The PDK used here is IHP SG13G2 with a modified .lib file: the timing, capacitance and power values were changed, while the .lef, .gds and wire RC files are unchanged. All results below are for the modified .lib, and differ from what the original PDK gives.

### src/rtl/fifo_pkg.sv
// Shared types for the FIFO read-side packer.
// FSM encoding, default widths and the lane-count width helper.
package fifo_pkg;

  typedef enum logic {
    FILL = 1'b0,
    HOLD = 1'b1
  } state_e;

  localparam int DEF_DATA_WIDTH = 8;
  localparam int DEF_PACK_RATIO = 4;

  function automatic int cnt_w(input int n);
    return $clog2(n + 1);
  endfunction

endpackage

### src/rtl/fifo_out_reg_slice.sv
// One-entry valid/ready register for the packed word and its keep mask.
// Holds data stable while stalled; accepts a new word as the old one leaves.
module fifo_out_reg_slice
  import fifo_pkg::*;
#(
  parameter int W = DEF_DATA_WIDTH * DEF_PACK_RATIO,
  parameter int K = DEF_PACK_RATIO
) (
  input  logic         clk,
  input  logic         rst_n,
  input  logic         in_valid,
  output logic         in_ready,
  input  logic [W-1:0] in_data,
  input  logic [K-1:0] in_keep,
  output logic         out_valid,
  input  logic         out_ready,
  output logic [W-1:0] out_data,
  output logic [K-1:0] out_keep
);

  logic         valid_q, valid_d;
  logic [W-1:0] data_q, data_d;
  logic [K-1:0] keep_q, keep_d;

  assign in_ready = !valid_q || out_ready;

  always_comb begin
    valid_d = valid_q;
    data_d  = data_q;
    keep_d  = keep_q;
    if (in_valid && in_ready) begin
      valid_d = 1'b1;
      data_d  = in_data;
      keep_d  = in_keep;
    end else if (out_ready) begin
      valid_d = 1'b0;
    end
  end

  always_ff @(posedge clk or negedge rst_n) begin
    if (!rst_n) begin
      valid_q <= 1'b0;
      data_q  <= '0;
      keep_q  <= '0;
    end else begin
      valid_q <= valid_d;
      data_q  <= data_d;
      keep_q  <= keep_d;
    end
  end

  assign out_valid = valid_q;
  assign out_data  = data_q;
  assign out_keep  = keep_q;

endmodule

### src/rtl/fifo_rd_packer.sv
// Pops FIFO entries and packs PACK_RATIO of them into one valid/ready word.
// Optional idle auto-flush: define FIFO_RD_PACKER_TIMEOUT_EN.
module fifo_rd_packer
  import fifo_pkg::*;
#(
  parameter int DATA_WIDTH     = DEF_DATA_WIDTH,
  parameter int PACK_RATIO     = DEF_PACK_RATIO,
  parameter int TIMEOUT_CYCLES = 16
) (
  input  logic                             rd_clk,
  input  logic                             rd_rst_n,
  input  logic                             fifo_empty,
  input  logic [DATA_WIDTH-1:0]            fifo_data,
  output logic                             fifo_rd_en,
  input  logic                             flush,
  output logic                             out_valid,
  input  logic                             out_ready,
  output logic [DATA_WIDTH*PACK_RATIO-1:0] out_data,
  output logic [PACK_RATIO-1:0]            out_keep,
  output logic                             busy
);

  localparam int CW = cnt_w(PACK_RATIO);
  localparam int OW = DATA_WIDTH * PACK_RATIO;
  localparam logic [CW-1:0] FULL = CW'(PACK_RATIO);

  if (PACK_RATIO < 2) begin : g_bad_ratio
    $error("PACK_RATIO must be >= 2");
  end
  if (TIMEOUT_CYCLES < 1) begin : g_bad_timeout
    $error("TIMEOUT_CYCLES must be >= 1");
  end

  state_e          state_q, state_d;
  logic [CW-1:0]   count_q, count_d, cnt_pop;
  logic [OW-1:0]   lanes_q, lanes_d, lanes_pop;
  logic [PACK_RATIO-1:0] keep_w;
  logic            pop, flush_req, xfer_req, xfer;
  logic            slot_ready;

`ifdef FIFO_RD_PACKER_TIMEOUT_EN
  localparam int IW = $clog2(TIMEOUT_CYCLES + 1);
  localparam logic [IW-1:0] TO_MAX = IW'(TIMEOUT_CYCLES);

  logic [IW-1:0] idle_q, idle_d;
  logic          to_flush;

  assign to_flush  = (count_q != '0) && (idle_q == TO_MAX);
  assign flush_req = flush || to_flush;

  always_comb begin
    idle_d = idle_q;
    if (pop || count_q == '0) begin
      idle_d = '0;
    end else if (idle_q != TO_MAX) begin
      idle_d = idle_q + 1'b1;
    end
  end

  always_ff @(posedge rd_clk or negedge rd_rst_n) begin
    if (!rd_rst_n) idle_q <= '0;
    else           idle_q <= idle_d;
  end
`else
  assign flush_req = flush;
`endif

  always_ff @(posedge rd_clk or negedge rd_rst_n) begin
    if (!rd_rst_n) state_q <= FILL;
    else           state_q <= state_d;
  end

  always_comb begin
    state_d = state_q;
    unique case (state_q)
      FILL: if (xfer_req && !xfer) state_d = HOLD;
      HOLD: if (xfer) state_d = FILL;
      default: state_d = FILL;
    endcase
  end

  // A flush may coincide with a pop; the popped entry rides along.
  always_comb begin
    pop = rd_rst_n && (state_q == FILL)
       && !fifo_empty && (count_q < FULL);
    xfer_req = (state_q == HOLD) || (count_q == FULL)
            || (flush_req && cnt_pop != '0);
    xfer = xfer_req && slot_ready;
  end

  always_comb begin
    cnt_pop   = count_q + CW'(pop);
    lanes_pop = lanes_q;
    keep_w    = '0;
    for (int i = 0; i < PACK_RATIO; i++) begin
      if (pop && count_q == CW'(i)) begin
        lanes_pop[i*DATA_WIDTH +: DATA_WIDTH] = fifo_data;
      end
      keep_w[i] = (CW'(i) < cnt_pop);
    end
    count_d = xfer ? '0 : cnt_pop;
    lanes_d = xfer ? '0 : lanes_pop;
  end

  always_ff @(posedge rd_clk or negedge rd_rst_n) begin
    if (!rd_rst_n) begin
      count_q <= '0;
      lanes_q <= '0;
    end else begin
      count_q <= count_d;
      lanes_q <= lanes_d;
    end
  end

  fifo_out_reg_slice #(
    .W (OW),
    .K (PACK_RATIO)
  ) u_slice (
    .clk       (rd_clk),
    .rst_n     (rd_rst_n),
    .in_valid  (xfer),
    .in_ready  (slot_ready),
    .in_data   (lanes_pop),
    .in_keep   (keep_w),
    .out_valid (out_valid),
    .out_ready (out_ready),
    .out_data  (out_data),
    .out_keep  (out_keep)
  );

  assign fifo_rd_en = pop;
  assign busy = (count_q != '0) || (state_q == HOLD) || out_valid;

endmodule

### config.mk
export PLATFORM = ihp-sg13g2
export DESIGN_NAME = fifo_rd_packer
export DESIGN_NICKNAME = d
export VERILOG_FILES = /design/src/rtl/fifo_pkg.sv /design/src/rtl/fifo_out_reg_slice.sv /design/src/rtl/fifo_rd_packer.sv
export SDC_FILE = /design/constraint.sdc
export NUM_CORES = 1
export LEC_CHECK = 0
export BUFFER_PORTS_ARGS = -buffer_cell sg13g2_buf_2
export CORE_MARGIN = 25
export CORE_UTILIZATION = 30
export DETAILED_ROUTE_END_ITERATION = 12
export LIB_FILES = /design/modified/sg13g2_stdcell_typ_1p20V_25C.lib
export PLACE_DENSITY = 0.44
export SYNTH_ARGS = -nofsm -noshare
export SYNTH_HDL_FRONTEND = slang
export SYNTH_HIERARCHICAL = 1
export SYNTH_SLANG_ARGS = --single-unit
### constraint.sdc
create_clock -name rd_clk -period 1.3 [get_ports rd_clk]
set_clock_uncertainty 0.2 [all_clocks]
set_input_delay 0.13 -clock rd_clk [delete_from_list [all_inputs] [get_ports rd_clk]]
set_output_delay 0.13 -clock rd_clk [all_outputs]
set_load 0.02 [all_outputs]
### ihp-sg13g2_excerpts/config.mk
# Some lines of ihp-sg13g2/config.mk
# The design's config.mk overrides what is set with ?=.
export DONT_USE_CELLS += \
sg13g2_lgcp_1 \
sg13g2_sighold \
sg13g2_slgcp_1 \
sg13g2_dfrbp_2
export CORE_MARGIN ?= 17.5
export PLACE_DENSITY ?= 0.65
export MIN_ROUTING_LAYER    ?= Metal2
export MAX_ROUTING_LAYER    ?= Metal5
### ihp-sg13g2_excerpts/tech.lef
# Some lines of ihp-sg13g2/lef/sg13g2_tech.lef
LAYER Metal1
  TYPE ROUTING ;
  DIRECTION HORIZONTAL ;
  PITCH 0.42 ;
  WIDTH 0.16 ;
END Metal1
LAYER Metal2
  TYPE ROUTING ;
  DIRECTION VERTICAL ;
  PITCH 0.48 ;
  WIDTH 0.20 ;
END Metal2
LAYER Metal3
  TYPE ROUTING ;
  DIRECTION HORIZONTAL ;
  PITCH 0.42 ;
  WIDTH 0.20 ;
END Metal3
LAYER Metal4
  TYPE ROUTING ;
  DIRECTION VERTICAL ;
  PITCH 0.48 ;
  WIDTH 0.20 ;
END Metal4
LAYER Metal5
  TYPE ROUTING ;
  DIRECTION HORIZONTAL ;
  PITCH 0.42 ;
  WIDTH 0.20 ;
END Metal5
# Some lines of ihp-sg13g2/lef/sg13g2_stdcell.lef
SITE CoreSite
  CLASS CORE ;
  SIZE 0.48 BY 3.78 ;
END CoreSite
### ihp-sg13g2_excerpts/setRC.tcl
# Some lines of ihp-sg13g2/setRC.tcl
# kohm/um and pF/um, for estimates until the routed wires are extracted.
set_layer_rc -layer Metal2 -resistance 2.53519E-03 -capacitance 1.69121E-04
set_layer_rc -layer Metal3 -resistance 1.54329E-03 -capacitance 1.82832E-04
set_layer_rc -layer Metal4 -resistance 6.31424E-04 -capacitance 1.66454E-04
set_layer_rc -layer Metal5 -resistance 6.84051E-04 -capacitance 8.57431E-05
set_wire_rc -signal -resistance 2.07259E-03 -capacitance 1.73072E-04
set_wire_rc -clock -resistance 2.48603E-03 -capacitance 1.44812E-04
### ihp-sg13g2_excerpts/modified/cells.lib
/* modified .lib: these are not the original PDK's values */
/* Excerpt of the modified library that the flow read. Cells: for some kinds of gate, the type with
   the most instances after synthesis of run 1. It also covers part of the worst setup path after
   synthesis of run 1. Delay tables are given for some arcs of that path, cut to the rows and
   columns near its slews and loads. Where several tables fit an arc's edges, the slowest sets its
   delay; tables that set no delay on this path are left out. The other tables are samples, cut to
   their first index points. Other cells, attributes and tables are omitted. */
/* /design/modified/sg13g2_stdcell_typ_1p20V_25C.lib (modified) */
library (sg13g2_stdcell_typ_1p20V_25C) {
  delay_model : table_lookup;
  capacitive_load_unit (1,pf);
  leakage_power_unit : "1pW";
  time_unit : "1ns";
  voltage_unit : "1V";
  nom_voltage : 1.2;
  power_lut_template (POWER_7x7ds1) {
    variable_1 : input_transition_time;
    variable_2 : total_output_net_capacitance;
  }
  lu_table_template (TIMING_DELAY_7x7ds1) {
    variable_1 : input_net_transition;
    variable_2 : total_output_net_capacitance;
  }
  power_lut_template (passive_POWER_7x1ds1) {
    variable_1 : input_transition_time;
  }
  cell (sg13g2_a21o_1) {
    area : 12.7008;
    pin (X) {
      direction : "output";
      function : "((A1*A2)+B1)";
      timing () {
        related_pin : "A2";
        timing_sense : positive_unate;
        timing_type : combinational;
        when : "!B1";
        cell_rise (TIMING_DELAY_7x7ds1) {
          index_1 ("0.0186, 0.0966");
          index_2 ("0.001, 0.0234");
          values ( \
            "0.0626713, 0.114906", \
            "0.0872541, 0.139802" \
          );
        }
      }
    }
    pin (A1) {
      direction : "input";
      capacitance : 0.00356003;
      rise_capacitance : 0.00355007;
      fall_capacitance : 0.00357;
    }
    pin (A2) {
      direction : "input";
      capacitance : 0.00367762;
      rise_capacitance : 0.00373532;
      fall_capacitance : 0.0036199;
    }
    pin (B1) {
      direction : "input";
      capacitance : 0.00344744;
      rise_capacitance : 0.00353171;
      fall_capacitance : 0.00336318;
    }
  }
  cell (sg13g2_a21oi_1) {
    area : 9.072;
    cell_leakage_power : 125.925;
    pin (Y) {
      direction : "output";
      function : "!((A1*A2)+B1)";
    }
    pin (A1) {
      direction : "input";
      capacitance : 0.00394824;
      rise_capacitance : 0.00391156;
      fall_capacitance : 0.00398492;
    }
    pin (A2) {
      direction : "input";
      capacitance : 0.00399483;
      rise_capacitance : 0.00405552;
      fall_capacitance : 0.00393414;
    }
    pin (B1) {
      direction : "input";
      capacitance : 0.00377056;
      rise_capacitance : 0.00386293;
      fall_capacitance : 0.0036782;
    }
  }
  cell (sg13g2_and2_1) {
    area : 9.072;
    cell_leakage_power : 138.986;
    pin (X) {
      direction : "output";
      function : "(A*B)";
      timing () {
        related_pin : "A";
        timing_sense : positive_unate;
        timing_type : combinational;
        cell_rise (TIMING_DELAY_7x7ds1) {
          index_1 ("0.0186, 0.0966, 0.174");
          index_2 ("0.001, 0.0234, 0.039");
          values ( \
            "0.0735902, 0.149941, 0.198451", \
            "0.109321, 0.186752, 0.235178", \
            "0.132768, 0.211116, 0.259793" \
          );
        }
      }
      internal_power () {
        related_pin : "B";
        rise_power (POWER_7x7ds1) {
          index_1 ("0.0186, 0.0966");
          index_2 ("0.001, 0.0234, 0.039");
          values ( \
            "0.0108069, 0.0113635, 0.0113668", \
            "0.010466, 0.0109643, 0.0110975" \
          );
        }
      }
    }
    pin (A) {
      direction : "input";
      capacitance : 0.00284767;
      rise_capacitance : 0.00284969;
      fall_capacitance : 0.00284563;
    }
    pin (B) {
      direction : "input";
      capacitance : 0.00284045;
      rise_capacitance : 0.00290024;
      fall_capacitance : 0.00278067;
    }
  }
  cell (sg13g2_buf_2) {
    area : 9.072;
    cell_leakage_power : 139.79;
    pin (X) {
      direction : "output";
      function : "A";
    }
    pin (A) {
      direction : "input";
      capacitance : 0.00269784;
      rise_capacitance : 0.00274289;
      fall_capacitance : 0.00265279;
    }
  }
  cell (sg13g2_buf_4) {
    area : 14.5152;
    pin (X) {
      direction : "output";
      function : "A";
      timing () {
        related_pin : "A";
        timing_sense : positive_unate;
        timing_type : combinational;
        cell_rise (TIMING_DELAY_7x7ds1) {
          index_1 ("0.0186, 0.0966, 0.174");
          index_2 ("0.001, 0.0936");
          values ( \
            "0.0581074, 0.120107", \
            "0.0923008, 0.15527", \
            "0.116497, 0.181494" \
          );
        }
      }
    }
    pin (A) {
      direction : "input";
      capacitance : 0.00381321;
      rise_capacitance : 0.00397498;
      fall_capacitance : 0.00365146;
    }
  }
  cell (sg13g2_dfrbpq_1) {
    area : 48.9888;
    cell_leakage_power : 704.512;
    pin (Q) {
      direction : "output";
      function : "IQ";
      timing () {
        related_pin : "CLK";
        timing_sense : non_unate;
        timing_type : rising_edge;
        cell_fall (TIMING_DELAY_7x7ds1) {
          index_1 ("0.0186, 0.0966, 0.174");
          index_2 ("0.001, 0.0234, 0.039");
          values ( \
            "0.092571, 0.125471, 0.146239", \
            "0.115136, 0.148112, 0.168962", \
            "0.130306, 0.163264, 0.184091" \
          );
        }
      }
    }
    pin (CLK) {
      direction : "input";
      capacitance : 0.00290816;
      rise_capacitance : 0.00311782;
      fall_capacitance : 0.00266357;
      internal_power () {
        rise_power (passive_POWER_7x1ds1) {
          index_1 ("0.0186, 0.0966, 0.174");
          values ( \
            "0.0127038, 0.0122596, 0.0122899" \
          );
        }
      }
    }
    pin (D) {
      direction : "input";
      capacitance : 0.0014906;
      rise_capacitance : 0.00148001;
      fall_capacitance : 0.00150121;
    }
    pin (RESET_B) {
      direction : "input";
      capacitance : 0.00534099;
      rise_capacitance : 0.00535142;
      fall_capacitance : 0.0053323;
    }
    ff (IQ,IQN) {
      clear : "RESET_B'";
      clocked_on : "CLK";
      next_state : "D";
    }
  }
  cell (sg13g2_inv_1) {
    area : 5.4432;
    cell_leakage_power : 74.9738;
    pin (Y) {
      direction : "output";
      function : "!(A)";
      timing () {
        related_pin : "A";
        timing_sense : negative_unate;
        timing_type : combinational;
        cell_fall (TIMING_DELAY_7x7ds1) {
          index_1 ("0.0186, 0.0966");
          index_2 ("0.001, 0.0234");
          values ( \
            "0.0155094, 0.0562756", \
            "0.0309537, 0.091923" \
          );
        }
      }
    }
    pin (A) {
      direction : "input";
      capacitance : 0.00361299;
      rise_capacitance : 0.00367819;
      fall_capacitance : 0.00354779;
    }
  }
  cell (sg13g2_mux2_1) {
    area : 18.144;
    cell_leakage_power : 179.827;
    pin (X) {
      direction : "output";
      function : "(!S*A0)+(S*A1)";
      timing () {
        related_pin : "S";
        timing_sense : negative_unate;
        timing_type : combinational;
        when : "(A0 * !A1)";
        cell_fall (TIMING_DELAY_7x7ds1) {
          index_1 ("0.0186, 0.0966, 0.174");
          index_2 ("0.001, 0.0234");
          values ( \
            "0.127518, 0.188309", \
            "0.158233, 0.218957", \
            "0.177805, 0.238421" \
          );
        }
      }
      internal_power () {
        related_pin : "S";
        rise_power (POWER_7x7ds1) {
          index_1 ("0.0186, 0.0966, 0.174");
          index_2 ("0.001, 0.0234, 0.039");
          values ( \
            "0.011709, 0.0122, 0.0122355", \
            "0.0115912, 0.0120573, 0.0121326", \
            "0.011551, 0.0119257, 0.0120052" \
          );
        }
      }
    }
    pin (A0) {
      direction : "input";
      capacitance : 0.00325324;
      rise_capacitance : 0.00330292;
      fall_capacitance : 0.00320355;
    }
    pin (A1) {
      direction : "input";
      capacitance : 0.00337499;
      rise_capacitance : 0.00342447;
      fall_capacitance : 0.00332551;
    }
    pin (S) {
      direction : "input";
      capacitance : 0.00590886;
      rise_capacitance : 0.00596301;
      fall_capacitance : 0.00585472;
    }
  }
  cell (sg13g2_nand2_2) {
    area : 10.8864;
    pin (Y) {
      direction : "output";
      function : "!(A*B)";
      timing () {
        related_pin : "A";
        timing_sense : negative_unate;
        timing_type : combinational;
        cell_rise (TIMING_DELAY_7x7ds1) {
          index_1 ("0.0186, 0.0966");
          index_2 ("0.001, 0.0468");
          values ( \
            "0.0173781, 0.0736891", \
            "0.0331261, 0.109949" \
          );
        }
      }
    }
    pin (A) {
      direction : "input";
      capacitance : 0.00514429;
      rise_capacitance : 0.00522948;
      fall_capacitance : 0.00505911;
    }
    pin (B) {
      direction : "input";
      capacitance : 0.00525608;
      rise_capacitance : 0.00547613;
      fall_capacitance : 0.00503603;
    }
  }
  cell (sg13g2_nand3b_1) {
    area : 12.7008;
    cell_leakage_power : 160.084;
    pin (Y) {
      direction : "output";
      function : "!(!A_N*B*C)";
    }
    pin (A_N) {
      direction : "input";
      capacitance : 0.00204476;
      rise_capacitance : 0.00207232;
      fall_capacitance : 0.00201718;
    }
    pin (B) {
      direction : "input";
      capacitance : 0.00273524;
      rise_capacitance : 0.00283249;
      fall_capacitance : 0.00263799;
    }
    pin (C) {
      direction : "input";
      capacitance : 0.00275065;
      rise_capacitance : 0.00286226;
      fall_capacitance : 0.00263905;
    }
  }
  cell (sg13g2_nor2_1) {
    area : 7.2576;
    cell_leakage_power : 97.0205;
    pin (Y) {
      direction : "output";
      function : "!(A+B)";
      timing () {
        related_pin : "A";
        timing_sense : negative_unate;
        timing_type : combinational;
        cell_rise (TIMING_DELAY_7x7ds1) {
          index_1 ("0.0186, 0.0966");
          index_2 ("0.001, 0.0234, 0.039");
          values ( \
            "0.0276856, 0.114125, 0.173379", \
            "0.043303, 0.134666, 0.19412" \
          );
        }
      }
    }
    pin (A) {
      direction : "input";
      capacitance : 0.0026758;
      rise_capacitance : 0.00265072;
      fall_capacitance : 0.00270088;
    }
    pin (B) {
      direction : "input";
      capacitance : 0.00256877;
      rise_capacitance : 0.00263364;
      fall_capacitance : 0.0025039;
    }
  }
  cell (sg13g2_o21ai_1) {
    area : 9.072;
    cell_leakage_power : 143.103;
    pin (Y) {
      direction : "output";
      function : "!((A1+A2)*B1)";
      timing () {
        related_pin : "A2";
        timing_sense : negative_unate;
        timing_type : combinational;
        cell_rise (TIMING_DELAY_7x7ds1) {
          index_1 ("0.0186, 0.0966, 0.174");
          index_2 ("0.001, 0.0234, 0.039");
          values ( \
            "0.0485416, 0.179582, 0.268701", \
            "0.0729548, 0.209153, 0.298564", \
            "0.0900899, 0.23804, 0.327814" \
          );
        }
      }
    }
    pin (A1) {
      direction : "input";
      capacitance : 0.00374242;
      rise_capacitance : 0.00384524;
      fall_capacitance : 0.0036396;
    }
    pin (A2) {
      direction : "input";
      capacitance : 0.00370807;
      rise_capacitance : 0.00391557;
      fall_capacitance : 0.00350056;
    }
    pin (B1) {
      direction : "input";
      capacitance : 0.00356269;
      rise_capacitance : 0.00366258;
      fall_capacitance : 0.0034628;
    }
  }
  cell (sg13g2_or2_1) {
    area : 9.072;
    pin (X) {
      direction : "output";
      function : "(A+B)";
      timing () {
        related_pin : "A";
        timing_sense : positive_unate;
        timing_type : combinational;
        cell_fall (TIMING_DELAY_7x7ds1) {
          index_1 ("0.0186, 0.0966");
          index_2 ("0.001, 0.0234, 0.039");
          values ( \
            "0.0639825, 0.108589, 0.133449", \
            "0.0842407, 0.129415, 0.154296" \
          );
        }
      }
    }
    pin (A) {
      direction : "input";
      capacitance : 0.00261688;
      rise_capacitance : 0.00260686;
      fall_capacitance : 0.00262688;
    }
    pin (B) {
      direction : "input";
      capacitance : 0.00243495;
      rise_capacitance : 0.0024899;
      fall_capacitance : 0.00237999;
    }
  }
  cell (sg13g2_or2_2) {
    area : 10.8864;
    cell_leakage_power : 195.018;
    pin (X) {
      direction : "output";
      function : "(A+B)";
    }
    pin (A) {
      direction : "input";
      capacitance : 0.00260346;
      rise_capacitance : 0.00259103;
      fall_capacitance : 0.00261589;
    }
    pin (B) {
      direction : "input";
      capacitance : 0.00242065;
      rise_capacitance : 0.00247619;
      fall_capacitance : 0.00236509;
    }
  }
  cell (sg13g2_xnor2_1) {
    area : 14.5152;
    cell_leakage_power : 286.307;
    pin (Y) {
      direction : "output";
      function : "!(A^B)";
      timing () {
        related_pin : "A";
        timing_sense : non_unate;
        timing_type : combinational;
        cell_rise (TIMING_DELAY_7x7ds1) {
          index_1 ("0.0186, 0.0966, 0.174");
          index_2 ("0.001, 0.0234, 0.039");
          values ( \
            "0.0331816, 0.113713, 0.168572", \
            "0.0499821, 0.133336, 0.188416", \
            "0.0604188, 0.150284, 0.20584" \
          );
        }
      }
    }
    pin (A) {
      direction : "input";
      capacitance : 0.00556557;
      rise_capacitance : 0.00559843;
      fall_capacitance : 0.00553271;
    }
    pin (B) {
      direction : "input";
      capacitance : 0.00503743;
      rise_capacitance : 0.00505851;
      fall_capacitance : 0.00501634;
    }
  }
}
The following results are with the modified .lib, not the original.
; ---- The excerpt's cells in the synthesized netlist of run 1
[synth_cell_usage]
columns = cell, n, area_um2
row1 = dfrbpq_1, 73, 3576.2
row2 = mux2_1, 54, 979.8
row3 = and2_1, 34, 308.4
row4 = buf_2, 4, 36.3
row5 = inv_1, 4, 21.8
row6 = buf_4, 3, 43.5
row7 = nand3b_1, 3, 38.1
row8 = a21oi_1, 3, 27.2
row9 = o21ai_1, 2, 18.1
row10 = nor2_1, 2, 14.5
row11 = xnor2_1, 1, 14.5
row12 = a21o_1, 1, 12.7
row13 = nand2_2, 1, 10.9
row14 = or2_2, 1, 10.9
row15 = or2_1, 1, 9.1
row16 = types not in the excerpt (11), 31, 589.7
row17 = all cells, 218, 5711.7

; ---- Cell delays on the worst setup path before layout of run 1
; OpenSTA, ideal clock, no wires.
[synth_path_start]
kind = register to register
launch_clock_arrival_ns = 0.0000
[synth_path_arcs]
columns = cell, pins, edges, input_transition_ns, fanout, load_cap_pF, cell_delay_ns, out_arrival_ns
row1 = dfrbpq_1, CLK to Q, rise to fall, 0.0000, 8, 0.0260, 0.1235, 0.1235
row2 = or2_1, A to X, fall to fall, 0.0518, 1, 0.0035, 0.0776, 0.2011
row3 = o21ai_1, A2 to Y, fall to rise, 0.0206, 2, 0.0078, 0.0889, 0.2900
row4 = a21o_1, A2 to X, rise to rise, 0.0940, 1, 0.0040, 0.0934, 0.3834
row5 = buf_4, A to X, rise to rise, 0.0245, 7, 0.0231, 0.0755, 0.4589
row6 = inv_1, A to Y, rise to fall, 0.0330, 4, 0.0135, 0.0432, 0.5020
row7 = nand2_2, A to Y, fall to rise, 0.0382, 1, 0.0090, 0.0320, 0.5341
row8 = buf_8, A to X, rise to rise, 0.0325, 9, 0.0893, 0.0797, 0.6138
row9 = buf_16, A to X, rise to rise, 0.0472, 10, 0.0596, 0.0668, 0.6806
row10 = mux2_1, S to X, rise to fall, 0.0245, 1, 0.0015, 0.1312, 0.8118
[synth_path_end]
arrival_ns = 0.8118
t_required_ns = 1.0274
slack_ns = 0.2156

The following results are with the modified .lib, not the original.
==> impl_metrics.yaml, run 1 <==
route:
  routed-wl-metal4_um: 64
  drc: 0
  first_pass_iters: 4
  drt_iter0_markers: 65
  metal2_length_mm: 5.37
  antenna_left: 0
  metal3RoutedLength_mm: 5.41
  dr_total_vias: 1896
  drt-wirelength-per-cell_um: 33.3
  vias_per_cell: 5.82
  routed_wirelength_mm: 10.8
timing:
  finalCritPeriodShare: 0.951
  worst_slew_margin_rel: 0.921
  grt_setup_unrepaired: "false"
  number_of_max_fanout_violations_in_the_final_report: 1
  achievable-frequency_ghz: 0.809
  setup_violations: 0
  fin_setup_tns_ns: 0
  slew_worst_pin_ns: 0.198
  final_period_minus_worst_setup_slack_ns: 1.24
  slew_limit_fails: 0
  final_hold_viol_count: 0
grt:
  antenna_found_initial: 0
  globalRoute.totalOverflow: 0
  track_usage: 0.0428
  pin_count_of_the_biggest_net_entering_global_routing: 17
  grt_pass1_wl_mm: 16.4
  first_global_vias: 2183
placed_design:
  dpl_cell_area_um2: 6180
  dp_hpwl_mm: 8.08
  io_buffer_count: 51
  finalWeightedCongestion: 0.477
cts:
  post-cts-setup-buffers: 0
  tritoncts_num_sinks: 73
  clockRootBuffer: "buf_4"
  cts_tree: "done"
  htree_num_levels: 4
  clockBufferDepth: 2
  cts.reportedPaths.clkPinSlew_ns: 0.03
  worstSkewPairLatency_ns: 0.27
  cts-buffers-inserted: 17
pwr:
  power.density_cell_area_nw_per_um2: 1260
  vdd_drop_max_mv: 12.8
  totalPowerFinal_w: 0.00869
  total_leakage_power_nw: 838
floorplan:
  die_outline_area_um2: 35300
  num_io_pins: 52
  rows: 36
  initial_utilization: 0.306
  fp.dieW_um: 188
  die_h_um: 188
  core_area_um2: 18700
  tap-cell-count: 0
worst_setup_path:
  cp.required_ns: 1.30
  timing.critical_path.max_delay_family: "buffers and inverters"
  timing.critical_path.slowest_cell_delay_ns: 0.30
  worstPathMaxFanout: 6
  timing.critical_path.slowest_stage_cell: "dlygate4sd3_1"
  timing.critical_path.from_type: "primary input"
  crit_chain: "buf_2 > dlygate4sd3_1 > nor2b_2 > o21ai_1 > a21o_1 > inv_1 > nand2_2 > buf_1 > mux2_1"
  path_class: "in -> reg"
  critical_path.n_buffers_inverters: 4
  worst_ep_arrival_time_ns: 1.23
  critical_path.endpoint_type: "register"
final_layout:
  final_net_count: 334
  areaGrowthSynthToFinish_pct: 20.7
  final_util: 0.369
  ratio_of_cells_with_drive_above_1_in_the_final_layout: 0.322
  finish.instance_area_um2: 6890
  nFillCells: 1161
  num_antenna_cells: 0
synth:
  post-synth-top-area-fraction: 0.626
  synth_nets: 231
  synth_top_cell_by_area: "dfrbpq_1"
  yosys_register_bits: 73
  postSynth.topFlopCell: "dfrbpq_1"
  avgSynthCellArea_um2: 26.2
  netlist-cell-type-count: 26
  synth.yosys.seq_area_share: 0.626
  postSynthCellCount: 218
  synth-warning-count: 4
  largest_cells_by_area_after_synthesis: "dfrbpq_1, mux2_1, and2_1, mux2_2, buf_16"
  syn_area_um2: 5710
min_path:
  min_path_type: "reg -> reg"
status:
  run_status: "finished with violations"
  violations: "fanout limit"
run:
  max_cap_viol_count: 0
-- final cells by class --
cell class	instances	area (µm²)	area share
multi-input combinational	129	1850	0.269
clock buffer	24	455	0.0661
sequential	73	3580	0.519
timing repair buffer	96	987	0.143
inverter	4	21.8	0.00316
-- timing repair --
| action | 4_1_cts | 5_1_grt |
|---|---|---|
| setup endpoints to repair | 0 | 13 |
| endpoints found under the hold margin | 70 | 0 |
| hold buffers | 15 | 0 |
| gates resized for setup | 0 | 6 |
-- where the power goes --
group          switching, W  internal (W)
combinational      0.000941       0.00128
clock              0.000632       0.00107
sequential         0.000208       0.00456
-- synthesized netlist by cell type, types with 3 or more instances --
master    instances
buf_2             4
dfrbpq_1         73
buf_4             3
buf_16            3
inv_1             4
and2_1           34
nand3b_1          3
mux2_1           54
nand2b_1          3
a21oi_1           3
mux2_2           14
-- sequential cells by signal, indices dropped and copies added (netlist names) --
| name | count |
|---|---|
| lanes_q | 32 |
| u_slice/out_valid | 1 |
| u_slice/out_data | 32 |
| count_q | 3 |
| u_slice/out_keep | 4 |
| state_q | 1 |
-- cell usage in the layout (no fill, tap or decap), types with 3 or more instances in the layout --
| cell | count |
|---|---|
| nand2b_1 | 3 |
| nand3b_1 | 3 |
| and2_1 | 33 |
| inv_1 | 4 |
| buf_1 | 20 |
| dfrbpq_1 | 73 |
| a21oi_1 | 3 |
| dlygate4sd3_1 | 14 |
| mux2_1 | 54 |
| buf_4 | 4 |
| mux2_2 | 14 |
| buf_2 | 63 |
| buf_8 | 18 |
-- worst paths after layout --
| path | from | endpoint | slack [ns] | depth (start not counted) |
|---|---|---|---|---|
| max in group asynchronous | rd_rst_n | lanes_q[0] | 0.40 | 5 |
| max | rd_rst_n | u_slice/out_data[12] | 0.06 | 9 |
| min | u_slice/out_data[11] | u_slice/out_data[11] | 0.02 | 1 |
| min reg2reg | u_slice/out_data[11] | u_slice/out_data[11] | 0.02 | 1 |
| max reg2reg | count_q[2] | u_slice/out_data[29] | 0.09 | 5 |
| min in group asynchronous | rd_rst_n | lanes_q[23] | 0.05 | 3 |
-- through the flow --
stage               setup WS, ns  hold slack, ns  instances
CTS                      0.00328          0.0201        326
finish                    0.0635          0.0170        326
global route             0.00116          0.0284        326
detailed placement        0.0550         0.00393        287
floorplan                  0.216         -0.0118        218
global placement          0.0487         0.00552        287
-- cell families after synthesis --
family          synth area share
simple gates              0.0909
flops                      0.626
xor+xnor                 0.00254
mux                        0.220
compound gates            0.0102
buf+inv                   0.0499
-- metal layers --
| layer | share of wire | global-route usage | vias to the layer above |
|---|---|---|---|
| Metal5 | 0 | 0 | - |
| Metal4 | 0.0059 | 0 | 0 |
| Metal3 | 0.50 | 0.0760 | 11 |
| Metal2 | 0.50 | 0.0973 | 869 |
| Metal1 | - | - | 1016 |
Note: power is estimated with default switching activity, not from simulation.
==> run 2: changes to the inputs <==
==> constraint.sdc (replaced) <==
create_clock -name rd_clk -period 1.3 [get_ports rd_clk]
set_clock_uncertainty 0.2 [all_clocks]
set_input_delay 0.065 -clock rd_clk [delete_from_list [all_inputs] [get_ports rd_clk]]
set_output_delay 0.065 -clock rd_clk [all_outputs]
set_load 0.02 [all_outputs]
The following results are with the modified .lib, not the original.
==> run 2 against run 1 <==
Effect of this change: register-to-register slack is essentially flat; sequential share of layout area grew 0.29 points; core utilization shrank 0.20 points; non-clock buffer count grew 1; combinational power shrank 2%; setup slack lost 0.0013 ns; die area is the same; highest routed layer unchanged; routed wire length shrank 1.5%; via count shrank 0.79%; global-route usage is essentially flat; the flow still finishes with violations (fanout limit).
==> impl_metrics.yaml, run 2 (synthesized netlist as in run 1, its figures left out) <==
cts:
  clockBufferDepth: 2
  cts.reportedPaths.clkPinSlew_ns: 0.03
  cts_tree: "done"
  post-cts-setup-buffers: 0
  cts-buffers-inserted: 17
  clockRootBuffer: "buf_4"
  worstSkewPairLatency_ns: 0.27
  tritoncts_num_sinks: 73
  htree_num_levels: 4
timing:
  worst_slew_margin_rel: 0.917
  fin_worst_hold_slack_ns: 0.0176
  final_period_minus_worst_setup_slack_ns: 1.24
  final_hold_viol_count: 0
  number_of_max_fanout_violations_in_the_final_report: 1
  slew_limit_fails: 0
  achievable-frequency_ghz: 0.808
  fin_setup_tns_ns: 0
  setup_violations: 0
  grt_setup_unrepaired: "false"
  finalCritPeriodShare: 0.952
  finalWorstSetupSlack_ns: 0.0622
  slew_worst_pin_ns: 0.208
placed_design:
  dp_hpwl_mm: 8.08
  io_buffer_count: 51
  finalWeightedCongestion: 0.471
  pre_cts_slack_ns: 0.0814
floorplan:
  fp.dieW_um: 188
  die_h_um: 188
  tap-cell-count: 0
  initial_utilization: 0.306
  num_io_pins: 52
  rows: 36
  core_area_um2: 18700
  die_outline_area_um2: 35300
worst_setup_path:
  timing.critical_path.max_delay_family: "buffers and inverters"
  crit_top_cell: "buf_4"
  rrSetupSlack_ns: 0.09
  worstPathMaxFanout: 7
  reg2reg_to: "u_slice/out_data[29]"
  crit_chain: "dlygate4sd3_1 > buf_2 > nor2b_2 > o21ai_1 > a21o_1 > inv_1 > nand2_2 > buf_4 > buf_4 > mux2_2"
  worst_r2r_path_depth: 8
  r2r_start: "count_q[0]"
  worst_ep_arrival_time_ns: 1.23
  critical_path.n_buffers_inverters: 5
  timing.critical_path.slowest_stage_cell: "dlygate4sd3_1"
  timing.critical_path.slowest_cell_delay_ns: 0.30
  critical_path.endpoint_type: "register"
  path_class: "in -> reg"
  cp.required_ns: 1.29
  timing.critical_path.from_type: "primary input"
final_layout:
  final_net_count: 335
  layout_common_cells: "dfrbpq_1, buf_2, mux2_1, and2_1, buf_1"
  most_common_cell_after_layout_fill_and_taps_aside: "dfrbpq_1"
  areaGrowthSynthToFinish_pct: 20.0
  num_antenna_cells: 0
  ratio_of_cells_with_drive_above_1_in_the_final_layout: 0.312
status:
  run_status: "finished with violations"
  violations: "fanout limit"
pwr:
  totalPowerFinal_w: 0.00865
  vdd_drop_max_mv: 13.2
  power.density_cell_area_nw_per_um2: 1260
  total_leakage_power_nw: 845
grt:
  pin_count_of_the_biggest_net_entering_global_routing: 17
  grt.metal2_usage: 0.0916
  gr-usage-metal3: 0.0803
  track_usage: 0.0428
  first_global_vias: 2246
  grt_pass1_wl_mm: 16.5
  globalRoute.busiestLayer: "Metal2"
  globalRoute.totalOverflow: 0
  antenna_found_initial: 0
  grt_util_metal4: 0
run:
  max_cap_viol_count: 0
route:
  first_pass_iters: 4
  routed_wirelength_mm: 10.7
  vias_per_cell: 5.75
  drt-wirelength-per-cell_um: 32.7
  drc: 0
  drt_iter0_markers: 73
  antenna_left: 0
  dr_total_vias: 1881
min_path:
  min_path_type: "reg -> reg"
  min_path_cells: 1
  timing.hold.worst_endpoint: "u_slice/out_data[23]"
  worst_hold_startpoint: "u_slice/out_data[23]"
[run 2: cell types whose count changed in the layout (fill, tap and decap cells not counted)]
cell	before	now
and2_1	33	34
buf_1	20	25
buf_8	18	16
buf_4	4	5
buf_2	63	62
and2_2	1	0
dlygate4sd2_1	1	0
dlygate4sd3_1	14	13
[run 2: stage by stage]
stage / cell area, µm² / std cells / utilization
finish: 6850 / 327 / 0.367
floorplan: 5710 / 218 / -
detailed placement: 6170 / 290 / 0.331
global placement: 6170 / 290 / 0.331
CTS: 6840 / 327 / 0.366
global route: 6850 / 327 / 0.367
[run 2: per-layer routing]
layer / part of all wire / routed length [µm] / vias up
Metal4: 0.00075 / 8 / 0
Metal3: 0.52 / 5590 / 2
Metal1: - / - / 1019
Metal5: 0 / 0 / -
Metal2: 0.48 / 5090 / 860
[run 2: where the power goes]
| part | total (W) | internal, W | switching (W) |
|---|---|---|---|
| sequential | 0.00477 | 0.00456 | 0.000209 |
| combinational | 0.00219 | 0.00126 | 0.000933 |
| clock | 0.00168 | 0.00106 | 0.000619 |
[run 2: layout make-up]
cell class	count	area [µm²]
repair buffers	97	951
flip-flops and latches	73	3580
fillers	1145	11800
clock buffers	24	455
multi-input cells	129	1850
inverters	4	21.8
[run 2: worst register-to-register path, stage delays in order (launching register included)]
cell and delay (ns):
dfrbpq_1 0.15, or2_1 0.08, o21ai_1 0.11, a21o_1 0.11, inv_1 0.06, nand2_2 0.05
buf_4 0.10, buf_4 0.11, mux2_2 0.17
[run 2: worst max path at each step]
stage,start,to,slack (ns),depth (start not counted)
3_3_place_gp,rd_rst_n,lanes_q[13],0.07,7
2_1_floorplan,count_q[0],u_slice/out_data[0],0.22,9
5_1_grt,rd_rst_n,u_slice/out_data[31],0.00008,10
6_report,rd_rst_n,u_slice/out_data[29],0.06,10
4_1_cts,rd_rst_n,u_slice/out_data[27],0.05,7
3_5_place_dp,rd_rst_n,u_slice/out_data[18],0.08,9
[run 2: timing repair]
action | CTS | global route
endpoints found under the hold margin | 84 | 0
setup endpoints to repair | 0 | 11
gates resized for setup | 0 | 3
hold buffers | 13 | 0
==> run 3: changes to the inputs <==
- ABC_AREA: unset -> 1
- PLACE_DENSITY: 0.44 -> 0.43
The following results are with the modified .lib, not the original.
==> run 3 against run 2 <==
Effect of this change: the run still ends with fanout limit unresolved; cell count up 71%; total power up 35%; sequential power up 9.0%; largest power group unchanged; synthesized area up 22%.
==> impl_metrics.yaml, run 3 <==
status:
  run_status: "finished with violations"
  violations: "fanout limit"
timing:
  number_of_max_fanout_violations_in_the_final_report: 1
  finalCritPeriodShare: 0.952
  achievable-frequency_ghz: 0.808
  grt_setup_unrepaired: "false"
  worst_slew_margin_rel: 0.919
  setup_violations: 0
  final_period_minus_worst_setup_slack_ns: 1.24
  fin_worst_hold_slack_ns: 0.0142
  final_hold_viol_count: 0
  slew_worst_pin_ns: 0.202
  fin_setup_tns_ns: 0
  slew_limit_fails: 0
pwr:
  power.density_cell_area_nw_per_um2: 1380
  total_leakage_power_nw: 986
  vdd_drop_max_mv: 11.3
final_layout:
  final_net_count: 566
  areaGrowthSynthToFinish_pct: 21.9
  nFillCells: 1464
  most_common_cell_after_layout_fill_and_taps_aside: "nor2_1"
  layout_common_cells: "nor2_1, inv_1, dfrbpq_1, buf_2, nor3_1"
  multiInputGateArea_um2: 2490
  final-seq-area_um2: 3580
  num_antenna_cells: 0
  ratio_of_cells_with_drive_above_1_in_the_final_layout: 0.278
  final_util: 0.379
  finish.instance_area_um2: 8470
cts:
  clockBufferDepth: 2
  clockRootBuffer: "buf_8"
  tritoncts_num_sinks: 73
  htree_num_levels: 4
  worstSkewPairLatency_ns: 0.24
  cts.reportedPaths.clkPinSlew_ns: 0.02
  cts-buffers-inserted: 17
  post-cts-setup-buffers: 0
  cts_tree: "done"
synth:
  synth.yosys.seq_area_share: 0.514
  synth_common_cells: "nor2_1, inv_1, dfrbpq_1"
  avgSynthCellArea_um2: 15.9
  syn_area_um2: 6950
  synth_compound_area_frac: 0.00261
  combinational_family_with_the_most_area_after_synthesis: "simple AND/OR/NAND/NOR gates"
  synth-warning-count: 4
  largest_cells_by_area_after_synthesis: "dfrbpq_1, nor2_1, nor3_1, nor2b_2, inv_1"
  synth_top_cell_by_area: "dfrbpq_1"
  postSynthCellCount: 438
  yosys.area_share.simple: 0.353
  synth_xor_xnor_area_share: 0.00209
  yosysMostFrequentCell: "nor2_1"
  post-synth-top-area-fraction: 0.514
  postSynth.topFlopCell: "dfrbpq_1"
  netlist-cell-type-count: 20
  yosys_register_bits: 73
  synthMuxAreaShare: 0
  synth_nets: 451
grt:
  globalRoute.totalOverflow: 0
  globalRoute.busiestLayer: "Metal2"
  grt.metal2_usage: 0.109
  grt_util_metal4: 0
  track_usage: 0.0470
  first_global_vias: 3213
  antenna_found_initial: 0
  pin_count_of_the_biggest_net_entering_global_routing: 17
  gr-usage-metal3: 0.0813
  grt_pass1_wl_mm: 21.4
run:
  max_cap_viol_count: 0
floorplan:
  fp.dieW_um: 202
  rows: 39
  num_io_pins: 52
  die_outline_area_um2: 40900
  initial_utilization: 0.311
  tap-cell-count: 0
  die_h_um: 202
  core_area_um2: 22400
worst_setup_path:
  worstPathMaxFanout: 8
  path_class: "in -> reg"
  worst_ep_arrival_time_ns: 1.21
  timing.critical_path.from_type: "primary input"
  critical_path.endpoint_type: "register"
  cp.required_ns: 1.27
route:
  drt-wirelength-per-cell_um: 24.4
  dr_total_vias: 2893
  vias_per_cell: 5.18
  routed_wirelength_mm: 13.6
  antenna_left: 0
  drt_iter0_markers: 75
  first_pass_iters: 4
  drc: 0
placed_design:
  finalWeightedCongestion: 0.496
  dp_hpwl_mm: 10.5
  dpl_cell_area_um2: 7320
  io_buffer_count: 51
min_path:
  min_path_type: "reg -> reg"
[run 3: cell count changes in the layout (fill, tap and decap cells not counted), sizes merged, moves of 3 or more]
cell / change
nor2b: +71
nor2: +107
mux2: -68
buf: +12
nand3b: -3
and2: -34
inv: +76
nand2: +5
dlygate4sd3: +7
nor3: +71
nand2b: -4
[run 3: kinds of logic (layout without fill, tap and decap cells)]
group,count (synthesis),count (layout)
compound gates,2,2
xor+xnor,1,1
buf+inv,100,220
flops,73,73
simple gates,262,262
[run 3: area by class of cell]
class | count | area share
multi-input combinational | 265 | 0.294
inverter | 80 | 0.0523
sequential | 73 | 0.422
clock buffer | 24 | 0.0960
timing repair buffer | 116 | 0.136
[run 3: path summary, 6_finish.rpt]
kind	startpoint	end	slack [ns]	depth (start not counted)
worst max-delay path	rd_rst_n	u_slice/out_data[1]	0.06	11
worst min-delay path	u_slice/out_data[6]	u_slice/out_data[6]	0.01	3
worst max register to register	count_q[1]	u_slice/out_data[1]	0.09	8
worst min register to register	u_slice/out_data[6]	u_slice/out_data[6]	0.01	3
max in group asynchronous	rd_rst_n	u_slice/out_valid	0.19	6
min in group asynchronous	rd_rst_n	lanes_q[25]	0.18	3
[run 3: power breakdown]
part	internal, W	switching, W	total, W
Combinational	0.00190	0.00176	0.00367
Sequential	0.00496	0.000239	0.00520
Clock	0.00201	0.000792	0.00280
Total	0.00887	0.00280	0.0117
[run 3: worst max-delay path, cell delays in order]
cell,delay (ns)
dlygate4sd3_1,0.29
buf_2,0.08
inv_2,0.03
nor3_2,0.10
inv_2,0.04
buf_2,0.09
nor3_1,0.06
nor2_1,0.03
dlygate4sd3_1,0.32
nor3_1,0.07
nor2_1,0.03
[run 3: what timing repair did]
action | CTS | global route
endpoints found under the hold margin | 83 | 0
resized for setup | 0 | 4
endpoints found under the setup margin | 0 | 12
hold buffers | 20 | 0
[run 3: metal layers]
layer / share of wire / wire length (µm)
Metal5: 0 / 0
Metal4: 0.0041 / 56
Metal3: 0.49 / 6680
Metal2: 0.50 / 6870
[run 3: per-stage QoR]
step	total power [W]	std cells	setup slack (ns)
final	0.0117	558	0.0626
after global routing	0.0123	558	0.00971
after CTS	0.0118	558	0.0229
after detailed placement	0.00880	514	0.140
after global placement	0.00877	514	0.165
after floorplan	0.00806	438	0.297
